==> src/rtl/fifo18e2_ctrl.sv <==
// -----------------------------------------------------------------------------
// fifo18e2_ctrl
//
// Reset/flush sequencer and flow-control guard for one FIFO18E2 wrapper used
// in common-clock, first-word-fall-through mode. It drives the primitive reset,
// waits for the primitive's reset-busy flags to clear, and only then lets
// producer and consumer handshakes turn into WREN/RDEN pulses. It also keeps a
// count of accepted words. DIN/DOUT bypass this block entirely.
//
// Ports
//   clk            sole clock (also the wrapper RDCLK/WRCLK)
//   rst            asynchronous active-high reset
//   clr            flush request, sampled every cycle
//   enq_valid      producer offers the word currently on wrapper DIN
//   enq_ready      enqueue is accepted this cycle if enq_valid
//   deq_valid      wrapper DOUT holds a valid head word
//   deq_ready      consumer takes the head word
//   fifo_rst_n     wrapper RST_N (wrapper CLR is tied low outside this block)
//   fifo_wren      wrapper WREN
//   fifo_rden      wrapper RDEN
//   fifo_empty_n   wrapper EMPTY_N
//   fifo_full_n    wrapper FULL_N
//   fifo_rdrstbusy wrapper RDRSTBUSY
//   fifo_wrrstbusy wrapper WRRSTBUSY
//   busy           high whenever the sequencer is not in RUN
//   count          accepted-but-not-dequeued words
//   err            sticky settle-timeout flag, cleared only by rst
// -----------------------------------------------------------------------------
module fifo18e2_ctrl #(
   parameter int DEPTH          = 512,
   parameter int RST_CYCLES     = 5,
   parameter int SETTLE_CYCLES  = 8,
   parameter int TIMEOUT_CYCLES = 1024,
   parameter int CW             = $clog2(DEPTH + 1)
) (
   input  logic          clk,
   input  logic          rst,
   input  logic          clr,
   input  logic          enq_valid,
   output logic          enq_ready,
   output logic          deq_valid,
   input  logic          deq_ready,
   output logic          fifo_rst_n,
   output logic          fifo_wren,
   output logic          fifo_rden,
   input  logic          fifo_empty_n,
   input  logic          fifo_full_n,
   input  logic          fifo_rdrstbusy,
   input  logic          fifo_wrrstbusy,
   output logic          busy,
   output logic [CW-1:0] count,
   output logic          err
);

   // One phase counter serves both the reset hold and the settle window, so
   // it must be wide enough for the larger of the two limits.
   localparam int PH_MAX = (TIMEOUT_CYCLES > RST_CYCLES) ? TIMEOUT_CYCLES : RST_CYCLES;
   localparam int PW     = $clog2(PH_MAX + 1);

   localparam logic [PW-1:0] RST_LAST     = PW'(RST_CYCLES - 1);
   localparam logic [PW-1:0] SETTLE_LAST  = PW'(SETTLE_CYCLES - 1);
   localparam logic [PW-1:0] TIMEOUT_LAST = PW'(TIMEOUT_CYCLES - 1);

   typedef enum logic [1:0] {
      RSTA   = 2'd0,
      SETTLE = 2'd1,
      RUN    = 2'd2
   } state_t;

   state_t          state_reg, state_next;
   logic [PW-1:0]   phase_reg, phase_next;
   logic [CW-1:0]   count_reg, count_next;
   logic            err_reg, err_next;
   logic            in_run;
   logic            any_busy;

   assign any_busy = fifo_rdrstbusy | fifo_wrrstbusy;

   // -------------------------------------------------------------------------
   // State register
   // -------------------------------------------------------------------------
   always_ff @(posedge clk or posedge rst) begin
      if (rst) begin
         state_reg <= RSTA;
         phase_reg <= '0;
         count_reg <= '0;
         err_reg   <= 1'b0;
      end else begin
         state_reg <= state_next;
         phase_reg <= phase_next;
         count_reg <= count_next;
         err_reg   <= err_next;
      end
   end

   // -------------------------------------------------------------------------
   // Next-state logic
   // -------------------------------------------------------------------------
   always_comb begin
      state_next = state_reg;
      phase_next = phase_reg;
      err_next   = err_reg;

      if (clr) begin
         // A flush from any state restarts the reset hold from zero.
         state_next = RSTA;
         phase_next = '0;
      end else begin
         case (state_reg)
            RSTA: begin
               if (phase_reg == RST_LAST) begin
                  state_next = SETTLE;
                  phase_next = '0;
               end else begin
                  phase_next = phase_reg + 1'b1;
               end
            end
            SETTLE: begin
               // A clean exit takes priority over a timeout in the same cycle.
               if ((phase_reg >= SETTLE_LAST) && !any_busy) begin
                  state_next = RUN;
                  phase_next = '0;
               end else if (phase_reg == TIMEOUT_LAST) begin
                  state_next = RSTA;
                  phase_next = '0;
                  err_next   = 1'b1;
               end else begin
                  phase_next = phase_reg + 1'b1;
               end
            end
            RUN: begin
               phase_next = phase_reg;
            end
            default: begin
               state_next = RSTA;
               phase_next = '0;
            end
         endcase
      end
   end

   // -------------------------------------------------------------------------
   // Handshake gating: zero-latency, combinational from inputs and state.
   // Each side is blocked only by its own busy flag so a stray reset-busy
   // pulse in RUN stalls just the affected direction.
   // -------------------------------------------------------------------------
   assign in_run     = (state_reg == RUN);
   assign enq_ready  = in_run & fifo_full_n  & ~fifo_wrrstbusy & ~clr;
   assign deq_valid  = in_run & fifo_empty_n & ~fifo_rdrstbusy & ~clr;
   assign fifo_wren  = enq_valid & enq_ready;
   assign fifo_rden  = deq_valid & deq_ready;
   assign fifo_rst_n = (state_reg != RSTA);
   assign busy       = ~in_run;

   // -------------------------------------------------------------------------
   // Occupancy. The FULL/EMPTY gating keeps it within 0..DEPTH, so no
   // saturation is needed. Any entry into (or stay in) RSTA empties it.
   // -------------------------------------------------------------------------
   always_comb begin
      count_next = count_reg;
      if (state_next == RSTA) begin
         count_next = '0;
      end else begin
         case ({fifo_wren, fifo_rden})
            2'b10:   count_next = count_reg + CW'(1);
            2'b01:   count_next = count_reg - CW'(1);
            default: count_next = count_reg;
         endcase
      end
   end

   assign count = count_reg;
   assign err   = err_reg;

endmodule

==> config.mk <==
export PLATFORM = asap7
export DESIGN_NAME = fifo18e2_ctrl
export DESIGN_NICKNAME = d
export VERILOG_FILES = /design/src/rtl/fifo18e2_ctrl.sv
export SDC_FILE = /design/constraint.sdc
export NUM_CORES = 1
export LEC_CHECK = 0
export ABC_CLOCK_PERIOD_IN_PS = 850
export BUFFER_PORTS_ARGS = -buffer_cell BUFx2_ASAP7_75t_R
export CORE_ASPECT_RATIO = 1.75
export CORE_UTILIZATION = 50
export CORNER = BC
export DETAILED_ROUTE_END_ITERATION = 12
export PLACE_DENSITY = 0.72
export SLEW_MARGIN = 5
export SYNTH_ARGS = -nofsm -noshare
export SYNTH_HDL_FRONTEND = slang
export SYNTH_SLANG_ARGS = --single-unit
==> constraint.sdc <==
# times in ps, capacitances in fF
create_clock -name clk -period 850 [get_ports clk]
set_clock_uncertainty 20 [all_clocks]
set_input_delay 85 -clock clk [delete_from_list [all_inputs] [get_ports clk]]
set_output_delay 85 -clock clk [all_outputs]
set_load 0.5 [all_outputs]
[Word-level counts from Yosys, hierarchy flattened]
Cells that the tools add are included.
Storage, ports and cells
  input port bits: 9
  register bits: 24
  output and inout port bits: 17
  logic and storage cells: 48
Cells by class
  order comparisons: 1
  equality and inequality tests: 7
  add/sub/neg operators: 3
  bitwise logic cells: 14
  reduce and logical (&&, ||, !) cells: 7
  mux-type cells: 12
Operators by type and width (number)
  $mux W11: 4
  $pmux W11 S3: 1
  $pmux W10 S2: 1
  $add A11 B1 Y11 const B: 1
  $eq A11 B10 Y1 const B: 1
  $eq A11 B3 Y1 const B: 1
  $ge A11 B3 Y1 const B: 1
  $add A10 B1 Y10 const B: 1
  $mux W10: 1
  $sub A10 B1 Y10 const B: 1
  $and A1 B1 Y1: 8
  $mux W2: 4
  $pmux W2 S3: 1
  $not A1 Y1: 5
  $eq A2 B1 Y1 const B: 2
  $eq A2 B2 Y1 const B: 2
  $logic_not A2 Y1: 2
  $reduce_and A4 Y1: 1
  $reduce_bool A3 Y1: 1
  $ne A2 B2 Y1 const B: 1
  $reduce_bool A2 Y1: 1
  $logic_and A1 B1 Y1: 1
  $logic_not A1 Y1: 1
  $or A1 B1 Y1: 1

[Logic depth before layout (Yosys ltp)]
Gate-level depths: netlist (run 1).
  depth after elaboration: 8
  gate-level depth with buffers: 11
  mapped depth without buffers: 11

[Worst setup path after synthesis (run 1)]
Ideal clock, no wire load.
  kind: input port to flip-flop
  start: in clr
  end: reg count_reg[8], in the netlist count[8]
  path slack: 507.7 ps
  data required time: 824.8 ps
  cell stages on the path: 10
  library setup time: 5.2 ps
  data arrival time: 317.2 ps
  buffers on the path: 1
  cell sequence: BUFx6f OR3x1 OR3x2 INVx2 FAx1 OR5x1 OR4x1 AND3x1 OR3x1 OA21x2
On the way
  word-level cells in the longest chain between the ends: 6
RTL lines
  start: declaration: RTL line 38  | input logic clr,
  $not A1 Y1: RTL line 148, 149
  $and A1 B1 Y1 (on tied branches): RTL line 149, 148
  $and A1 B1 Y1 (on tied branches): RTL line 151, 150
  $eq A2 B1 Y1 or $eq A2 B2 Y1 (tied branches): RTL line 164  | case ({fifo_wren, fifo_rden})
  $pmux W10 S2: RTL line 164
  $mux W10: RTL line 161  | if (state_next == RSTA) begin
  end signal: assignment: RTL line 91  | count_reg <= count_next;
  end: declaration: RTL line 72  | logic [CW-1:0] count_reg, count_next;
Parallel ways exist; a longest one is shown, timed or not.
A chain may end at the register's enable or synchronous reset.

[Worst setup path after layout (run 1)]
  start: reg state_reg[0]
  end: reg count_reg[8], in the netlist count[8]
On the way
  word-level cells in the longest chain between the ends: 8
RTL lines
  start: declaration: RTL line 70  | state_t state_reg, state_next;
  start signal: assignment: RTL line 89  | state_reg <= state_next;
  $eq A2 B2 Y1: RTL line 109, 147
  $and A1 B1 Y1 (on tied branches) (3 in series): RTL line 149, 148
  $and A1 B1 Y1 (on tied branches): RTL line 151, 150
  $eq A2 B1 Y1 or $eq A2 B2 Y1 (tied branches): RTL line 164
  $pmux W10 S2: RTL line 164
  $mux W10: RTL line 161
Parallel ways exist; a longest one is shown, timed or not.

==> impl_metrics.yaml, run 1 <==
run_status:
  outcome: "completed"
place:
  port_buffers: 25
  gp_congestion: 0.517
  pre_cts_ws_ps: 457
  dp_hpwl_um: 439
clock_tree:
  postCtsSetupBuffers: 0
  ctsHoldBuffers: 0
  ctsResizeCount: 0
  clock_path_buffers: 2
  numCtsBuffers: 3
  cts-root-buf: "BUFx2"
  insertion_delay_ps: 39
  path_clk_slew_ps: 31
  htree_levels: 1
  cts_tree: "built"
  numClockSinks: 24
sta:
  tns_ps: 0
  fmax_ghz: 2.79
  fin_ws_ps: 492
  slew_violations: 0
  setup_viol: 0
  period_share_pct: 42.2
  slew-limit-headroom_pct: 52.1
  rsz0062_at_grt: "false"
  tightest_slew_ps: 153
  period_needed_ps: 358
  hold_viol_final: 0
grt:
  first_global_vias: 2032
  overflow: 0
  track_usage_pct: 7.81
  grt_pass1_wl_um: 900
  grt_start_max_net_pins: 25
finish:
  fillers: 324
  drive_gt1_share_pct: 27.3
  fin_nets: 264
  diodes: 0
  area_delta_synth_final_pct: 15.6
  finish.utilization_pct: 59.9
  largest_reg_flops: 11
setup_path:
  required_ps: 868
  startpoint_type: "flip-flop"
  endpoint_kind: "flip-flop"
  crit_path_top_delay_cell: "DFFASRHQNx1"
  cpPeakStageDelay_ps: 60
  reg2regPathDepth: 10
  worst_path_dominant_cell_family: "simple AND/OR/NAND/NOR gates"
  path_cells: "INVx1 > OR3x1 > OR3x2 > INVx2 > FAx1 > OR5x1 > OR4x1 > AND3x1 > OR3x1 > OA21x2"
  worst-r2r-setup-slack_ps: 492
  path_buf_inv: 2
  r2r_start: "state_reg[0]"
  cp_max_fo: 12
  timing.rr.end: "count[8]"
  cp_common_cell: "OR3x1"
  arrival_ps: 376
  worstSetupPathType: "flip-flop to flip-flop"
synth:
  syn_inst: 210
  syn_area_um2: 26.7
  synth.ff_latch_count: 24
  seq_area_frac_synth_pct: 34.1
  yosys.cell_types.count: 36
  synth_area_per_cell_um2: 0.127
  yosysWarnings: 1
route:
  wl_per_cell_um: 1.72
  firstDrtPassIters: 2
  route.detailed.drc: 0
  wl_m4_um: 27
  antenna_left: 0
  dr_wl_m3_um: 342
  m2_length_um: 170
  dr.first_iter.drc_count: 41
  vias: 2066
  finalWirelength_um: 555
  vias_per_cell: 6.40
  highest_layer: "M5"
floorplanning:
  start_util_pct: 51.8
  die_w_um: 7.52
  fp.dieH_um: 11.7
  die_area_um2: 87.8
  coreArea_um2: 51.5
  rows: 35
  io_pins: 26
worst_hold_path:
  hp-start: "err"
  whs_endpoint: "err"
  hold_class: "flip-flop to flip-flop"
  hold_depth: 2
power_and_ir_drop:
  ir_worst_vdd_v: 0.00101
  p_per_area_nw_per_um2: 1990
  leakage_nw: 16.3
  finalPower_mw: 0.0614
run:
  drv_cap: 0
synthesized netlist by cell type:
cell type / number / area, um^2
FAx1: 1 / 0.204
BUFx4f: 1 / 0.117
AO32x1: 3 / 0.350
AO221x1: 1 / 0.146
AND5x1: 1 / 0.117
OA211x2: 5 / 0.583
AND2x2: 9 / 0.787
BUFx2: 3 / 0.219
XNOR2x2: 2 / 0.321
AO21x1: 11 / 0.962
OR4x1: 9 / 0.919
AND4x1: 6 / 0.612
BUFx3: 1 / 0.0875
AOI211x1: 2 / 0.350
INVx2: 1 / 0.0583
TIEHIx1: 1 / 0.0437
NAND3x1: 3 / 0.481
AND4x2: 1 / 0.117
OR3x2: 2 / 0.204
OR2x2: 6 / 0.525
AND3x1: 19 / 1.66
XOR2x2: 2 / 0.321
AND2x4: 2 / 0.292
AO22x1: 1 / 0.131
NAND2x1: 11 / 0.962
OR3x1: 11 / 0.962
INVx1: 26 / 1.14
OAI21x1: 6 / 0.700
BUFx6f: 4 / 0.583
NOR2x1: 11 / 0.962
OR5x1: 4 / 0.467
AOI22x1: 1 / 0.146
AOI21x1: 9 / 1.05
INVx5: 1 / 0.102
OA21x2: 9 / 0.919
DFFASRHQNx1: 24 / 9.10
cell families (layout without fill, tap and decap cells):
group	Yosys count	count (layout)	synth area share [%]
AND/OR/NAND/NOR	95	95	34.0
AO/OA/AOI/OAI	48	48	20.0
buffers and inverters	37	57	8.63
flip-flops	24	24	34.1
XOR/XNOR	4	4	2.40
adder cells (fa/ha/maj)	1	1	0.765
other	1	24	0.164
worst reg2reg max path: stages (launching register included):
cell,delay (ps)
DFFASRHQNx1,60
INVx1,20
OR3x1,34
OR3x2,47
INVx2,26
FAx1,36
OR5x1,38
OR4x1,31
AND3x1,15
OR3x1,20
OA21x2,13
routing by layer:
layer  GRT usage (%)  up-vias
M1                 -      799
M2              14.2     1154
M3              19.5       96
M4              1.30       17
M5              2.14        0
M6                 0        0
M7                 0        -
layout make-up:
cell class / instances / area [um^2] / share of cell area [%]
clock buffers: 3 / 0.219 / 0.709
clock inverters: 1 / 0.0729 / 0.236
inverters: 28 / 1.30 / 4.21
multi-input cells: 148 / 15.3 / 49.4
flip-flops and latches: 24 / 9.10 / 29.5
well taps: 70 / 2.04 / 6.62
tie cells: 24 / 1.05 / 3.40
repair buffers: 25 / 1.82 / 5.91
placed cells by master, fill, tap and decap left out, types with 11 or more instances in the layout:
master / Yosys / layout
AND3x1: 19 / 19
AO21x1: 11 / 11
DFFASRHQNx1: 24 / 24
NAND2x1: 11 / 11
NOR2x1: 11 / 11
INVx1: 26 / 26
TIEHIx1: 1 / 24
OR3x1: 11 / 11
BUFx2: 3 / 28
report_power, final:
group,internal [mW],switching [mW],leakage [nW]
clock network,0.00555,0.0143,0.179
registers,0.0255,0.00222,2.42
logic,0.00577,0.00805,13.7
per-stage QoR:
| step | instances | hold slack, ps | instance area (um^2) |
|---|---|---|---|
| CTS | 323 | 26.8 | 30.9 |
| finish | 323 | 26.6 | 30.9 |
| floorplan | 233 | 24.9 | 27.7 |
| global placement | 319 | 25.9 | 30.6 |
| global route | 323 | 28.3 | 30.9 |
| detailed placement | 319 | 26.3 | 30.6 |
worst max-delay path by stage:
stage | from | end | slack (ps) | depth (start not counted)
2_1_floorplan | clr | count[8] | 508 | 10
3_3_place_gp | clr | count[8] | 460 | 10
3_5_place_dp | clr | count[8] | 457 | 10
4_1_cts | state_reg[0] | count[8] | 495 | 10
5_1_grt | state_reg[0] | count[8] | 483 | 10
6_report | state_reg[0] | count[8] | 492 | 10
(Power assumes the default switching activity.)
==> run 2, diff against run 1 <==
--- a/config.mk
+++ b/config.mk
@@ -5,7 +5,7 @@
 export SDC_FILE = /design/constraint.sdc
 export NUM_CORES = 1
 export LEC_CHECK = 0
-export ABC_CLOCK_PERIOD_IN_PS = 850
+export ABC_CLOCK_PERIOD_IN_PS = 355
 export BUFFER_PORTS_ARGS = -buffer_cell BUFx2_ASAP7_75t_R
 export CORE_ASPECT_RATIO = 1.75
 export CORE_UTILIZATION = 50
==> constraint.sdc (replaced) <==
# times in ps, capacitances in fF
create_clock -name clk -period 355 [get_ports clk]
set_clock_uncertainty 20 [all_clocks]
set_input_delay 35.5 -clock clk [delete_from_list [all_inputs] [get_ports clk]]
set_output_delay 35.5 -clock clk [all_outputs]
set_load 0.5 [all_outputs]
==> impl_metrics.yaml, run 2 (same netlist as run 1, synthesis figures left out) <==
run_status:
  outcome: "completed"
finish:
  multiInputGateArea_um2: 15.3
  area.sequential_um2: 9.10
  fin_cells: 326
  final_area_um2: 31.2
  finish.utilization_pct: 60.5
  diodes: 0
  area_delta_synth_final_pct: 16.9
  final_common_cell: "BUFx2"
  largest_reg_flops: 11
  fin_nets: 267
  drive_gt1_share_pct: 28.1
  final_cell_mix: "BUFx2, INVx1, DFFASRHQNx1, TIEHIx1, AND3x1"
  fillers: 332
route:
  route.detailed.drc: 0
  vias_per_cell: 6.31
  firstDrtPassIters: 2
  m2_length_um: 163
  wl_m4_um: 35
  dr.first_iter.drc_count: 35
  antenna_left: 0
  dr_wl_m3_um: 339
  finalWirelength_um: 554
  wl_per_cell_um: 1.70
  vias: 2057
sta:
  slew-limit-headroom_pct: 52.6
  rsz0062_at_grt: "false"
  tns_ps: 0
  fmax_ghz: 3.05
  period_share_pct: 92.4
  period_needed_ps: 328
  tightest_slew_ps: 152
  setup_viol: 0
  slew_violations: 0
  hold_viol_final: 0
clock_tree:
  insertion_delay_ps: 37
  cts-root-buf: "BUFx2"
  postCtsSetupBuffers: 0
  cts_tree: "built"
  numClockSinks: 24
  clock_path_buffers: 2
  htree_levels: 1
  numCtsBuffers: 3
  path_clk_slew_ps: 31
place:
  dpl-instance-area_um2: 30.7
  place_inst: 321
  gp_congestion: 0.536
  port_buffers: 25
  dp_hpwl_um: 444
grt:
  grt_start_max_net_pins: 25
  grt_pass1_wl_um: 904
  overflow: 0
  first_global_vias: 2040
  track_usage_pct: 7.85
setup_path:
  endpoint_kind: "flip-flop"
  cp_max_fo: 8
  worst-r2r-setup-slack_ps: 27
  required_ps: 371
  reg2regPathDepth: 10
  r2r_start: "state_reg[0]"
  worstSetupPathType: "flip-flop to flip-flop"
  arrival_ps: 345
  timing.rr.end: "count[8]"
  startpoint_type: "flip-flop"
floorplanning:
  die_area_um2: 87.8
  start_util_pct: 51.8
  coreArea_um2: 51.5
  die_w_um: 7.52
  rows: 35
  fp.dieH_um: 11.7
  io_pins: 26
power_and_ir_drop:
  ir_worst_vdd_v: 0.00196
  p_per_area_nw_per_um2: 5040
  leakage_nw: 16.7
worst_hold_path:
  hold_depth: 4
  hold_class: "primary input to flip-flop"
  whs_endpoint: "state_reg[1]"
  hp-start: "fifo_wrrstbusy"
run:
  drv_cap: 0
[run 2: cell types whose count changed in the layout (fill, tap and decap cells not counted)]
| cell | before | now |
|---|---|---|
| BUFx2 | 28 | 29 |
| BUFx3 | 0 | 2 |
| INVx3 | 1 | 0 |
| BUFx8 | 0 | 1 |
[run 2: where the power goes]
group | switching, mW | internal, mW
Clock | 0.0325 | 0.0243
Sequential | 0.00535 | 0.0611
Combinational | 0.0196 | 0.0143
[run 2: through the flow]
stage	power (mW)	hold WS [ps]	worst slack, ps
global placement	0.102	25.9	36.5
finish	0.157	10.3	26.8
global route	0.162	8.31	20.5
floorplan	0.0958	24.1	43.8
CTS	0.157	0.642	31.0
detailed placement	0.102	26.1	33.2
[run 2: what timing repair did]
| action | 4_1_cts | 5_1_grt |
|---|---|---|
| hold endpoints to repair | 0 | 1 |
| hold buffers | 0 | 1 |
| resized for setup | 0 | 0 |
[run 2: worst max-delay path by stage]
stage            startpoint  endpoint  slack (ps)  cells past startpoint
2_1_floorplan  state_reg[0]  count[8]          44                     10
3_3_place_gp   state_reg[0]  count[8]          37                     10
3_5_place_dp   state_reg[0]  count[8]          33                     10
4_1_cts        state_reg[0]  count[8]          31                     10
5_1_grt        state_reg[0]  count[8]          21                     10
6_report       state_reg[0]  count[8]          27                     10
[run 2: layout make-up]
class,count,area share (%)
clock buffer,4,1.26
timing repair buffer,28,6.64
tap,70,6.54
sequential,24,29.2
inverter,28,4.16
tie,24,3.36
multi-input combinational,148,48.9
[run 2: per-layer routing]
| layer | global-route usage (%) | share of wire, % | vias to the layer above |
|---|---|---|---|
| M4 | 1.49 | 6.3 | 20 |
| M6 | 0 | 0 | 0 |
| M2 | 13.5 | 29 | 1132 |
| M7 | 0 | 0 | - |
| M3 | 20.1 | 61 | 101 |
| M5 | 2.09 | 2.9 | 0 |
| M1 | - | - | 804 |
[run 2: worst max-delay path: stages (launching register included)]
cell	delay, ps
DFFASRHQNx1	59
INVx1	19
OR3x1	34
OR3x2	31
INVx2	15
FAx1	33
OR5x1	37
OR4x1	31
AND3x1	15
OR3x1	20
OA21x2	13
==> run 3, diff against run 2 <==
--- a/config.mk
+++ b/config.mk
@@ -5,7 +5,7 @@
 export SDC_FILE = /design/constraint.sdc
 export NUM_CORES = 1
 export LEC_CHECK = 0
-export ABC_CLOCK_PERIOD_IN_PS = 355
+export ABC_CLOCK_PERIOD_IN_PS = 415
 export BUFFER_PORTS_ARGS = -buffer_cell BUFx2_ASAP7_75t_R
 export CORE_ASPECT_RATIO = 1.75
 export CORE_UTILIZATION = 50
==> constraint.sdc (replaced) <==
# times in ps, capacitances in fF
create_clock -name clk -period 415 [get_ports clk]
set_clock_uncertainty 20 [all_clocks]
set_input_delay 41.5 -clock clk [delete_from_list [all_inputs] [get_ports clk]]
set_output_delay 41.5 -clock clk [all_outputs]
set_load 0.5 [all_outputs]
==> impl_metrics.yaml, run 3 (same netlist as run 1, synthesis figures left out) <==
run_status:
  outcome: "completed"
clock_tree:
  postCtsSetupBuffers: 0
  htree_levels: 1
  cts-root-buf: "BUFx2"
  numCtsBuffers: 3
  ctsResizeCount: 0
  insertion_delay_ps: 38
  path_clk_slew_ps: 32
  clock_path_buffers: 2
  cts_tree: "built"
  numClockSinks: 24
route:
  finalWirelength_um: 550
  m2_length_um: 170
  dr.first_iter.drc_count: 45
  vias_per_cell: 6.39
  route.detailed.drc: 0
  wl_m4_um: 31
  dr_wl_m3_um: 332
  wl_per_cell_um: 1.70
  firstDrtPassIters: 3
  antenna_left: 0
  vias: 2069
finish:
  fillers: 317
  diodes: 0
  largest_reg_flops: 11
  fin_nets: 265
  area.sequential_um2: 9.10
  area_delta_synth_final_pct: 15.8
  final_common_cell: "BUFx2"
  multiInputGateArea_um2: 15.3
  finish.utilization_pct: 60.0
  drive_gt1_share_pct: 27.6
  final_cell_mix: "BUFx2, INVx1, DFFASRHQNx1, TIEHIx1, AND3x1"
floorplanning:
  coreArea_um2: 51.5
  io_pins: 26
  die_area_um2: 87.8
  start_util_pct: 51.8
  die_w_um: 7.52
  fp.dieH_um: 11.7
  rows: 35
setup_path:
  startpoint_type: "flip-flop"
  arrival_ps: 376
  cpPeakStageDelay_ps: 59
  path_buf_inv: 2
  cp_max_fo: 12
  cp_common_cell: "OR3x1"
  path_cells: "INVx1 > OR3x1 > OR3x2 > INVx2 > FAx1 > OR5x1 > OR4x1 > AND3x1 > OR3x1 > OA21x2"
  crit_path_top_delay_cell: "DFFASRHQNx1"
  worstSetupPathType: "flip-flop to flip-flop"
  required_ps: 432
  endpoint_kind: "flip-flop"
  worst_path_dominant_cell_family: "simple AND/OR/NAND/NOR gates"
sta:
  fmax_ghz: 2.79
  rsz0062_at_grt: "false"
  setup_viol: 0
  slew-limit-headroom_pct: 52.4
  slew_violations: 0
  tightest_slew_ps: 152
  period_needed_ps: 359
  tns_ps: 0
  period_share_pct: 86.4
  hold_viol_final: 0
place:
  port_buffers: 25
  gp_congestion: 0.515
  dp_hpwl_um: 438
power_and_ir_drop:
  swShare_pct: 39.9
  p_per_area_nw_per_um2: 4070
  leakage_nw: 16.4
  combPwrFrac_pct: 22.8
  internal_power_mw: 0.0756
  ir_worst_vdd_v: 0.00185
  p_clk_share_pct: 32.1
  p_sw_mw: 0.0502
  power_frac_seq_pct: 45.2
grt:
  m4_usage_pct: 1.30
  busiest_layer: "M3"
  use_m2_pct: 13.4
  grt_start_max_net_pins: 25
  first_global_vias: 1995
  track_usage_pct: 7.74
  grt_util_m3_pct: 19.9
  grt_pass1_wl_um: 901
  overflow: 0
run:
  drv_cap: 0
worst_hold_path:
  hold_class: "primary input to flip-flop"
-- run 3: metrics by stage --
step / worst slack [ps] / total power, mW / cells / area, um^2 / hold WS, ps
6_report: 56.5 / 0.126 / 324 / 30.9 / 9.04
5_1_grt: 46.6 / 0.130 / 324 / 30.9 / 9.18
4_1_cts: 60.3 / 0.126 / 324 / 30.9 / 8.85
3_5_place_dp: 62.1 / 0.0869 / 319 / 30.6 / 27.1
3_3_place_gp: 67.6 / 0.0868 / 319 / 30.6 / 26.1
2_1_floorplan: 104 / 0.0820 / 233 / 27.7 / 24.9
-- run 3: power groups by stage --
stage | Combinational, mW | Sequential (mW) | Clock (mW)
finish | 0.0286 | 0.0568 | 0.0404
floorplan | 0.0259 | 0.0561 | 0
CTS | 0.0286 | 0.0568 | 0.0409
detailed placement | 0.0283 | 0.0586 | 0
global route | 0.0300 | 0.0571 | 0.0432
global placement | 0.0283 | 0.0585 | 0
-- run 3: layer usage --
metal  vias to the layer above  part of all wire, %
M5                           0                  2.9
M1                         800                    -
M7                           -                    0
M3                          92                   60
M4                          18                  5.6
M2                        1159                   31
M6                           0                    0
-- run 3: cell type report --
class	instances	share of cell area [%]
multi-input cells	148	49.3
tie cells	24	3.39
well taps	70	6.60
clock inverters	1	0.236
inverters	28	4.20
repair buffers	26	6.13
clock buffers	3	0.707
flip-flops and latches	24	29.4
-- run 3: final timing paths --
| kind | startpoint | endpoint | slack [ps] | cells past startpoint |
|---|---|---|---|---|
| worst max-delay path | state_reg[0] | count[8] | 56 | 10 |
| worst min-delay path | clr | phase_reg[0] | 9 | 3 |
| worst max register to register | state_reg[0] | count[8] | 56 | 10 |
| worst min register to register | err | err | 27 | 2 |
| max in group asynchronous | rst | count[0] | 332 | 2 |
| min in group asynchronous | rst | phase_reg[7] | 16 | 2 |
-- run 3: timing repair --
action | CTS | global route
hold endpoints to repair | 2 | 0
endpoints found under the setup margin | 0 | 0
hold buffers | 1 | 0
-- run 3: worst register-to-register path, stage delays in order (launching register included) --
cell and delay [ps]:
DFFASRHQNx1 59, INVx1 19, OR3x1 34, OR3x2 46, INVx2 28, FAx1 37
OR5x1 37, OR4x1 31, AND3x1 15, OR3x1 20, OA21x2 13
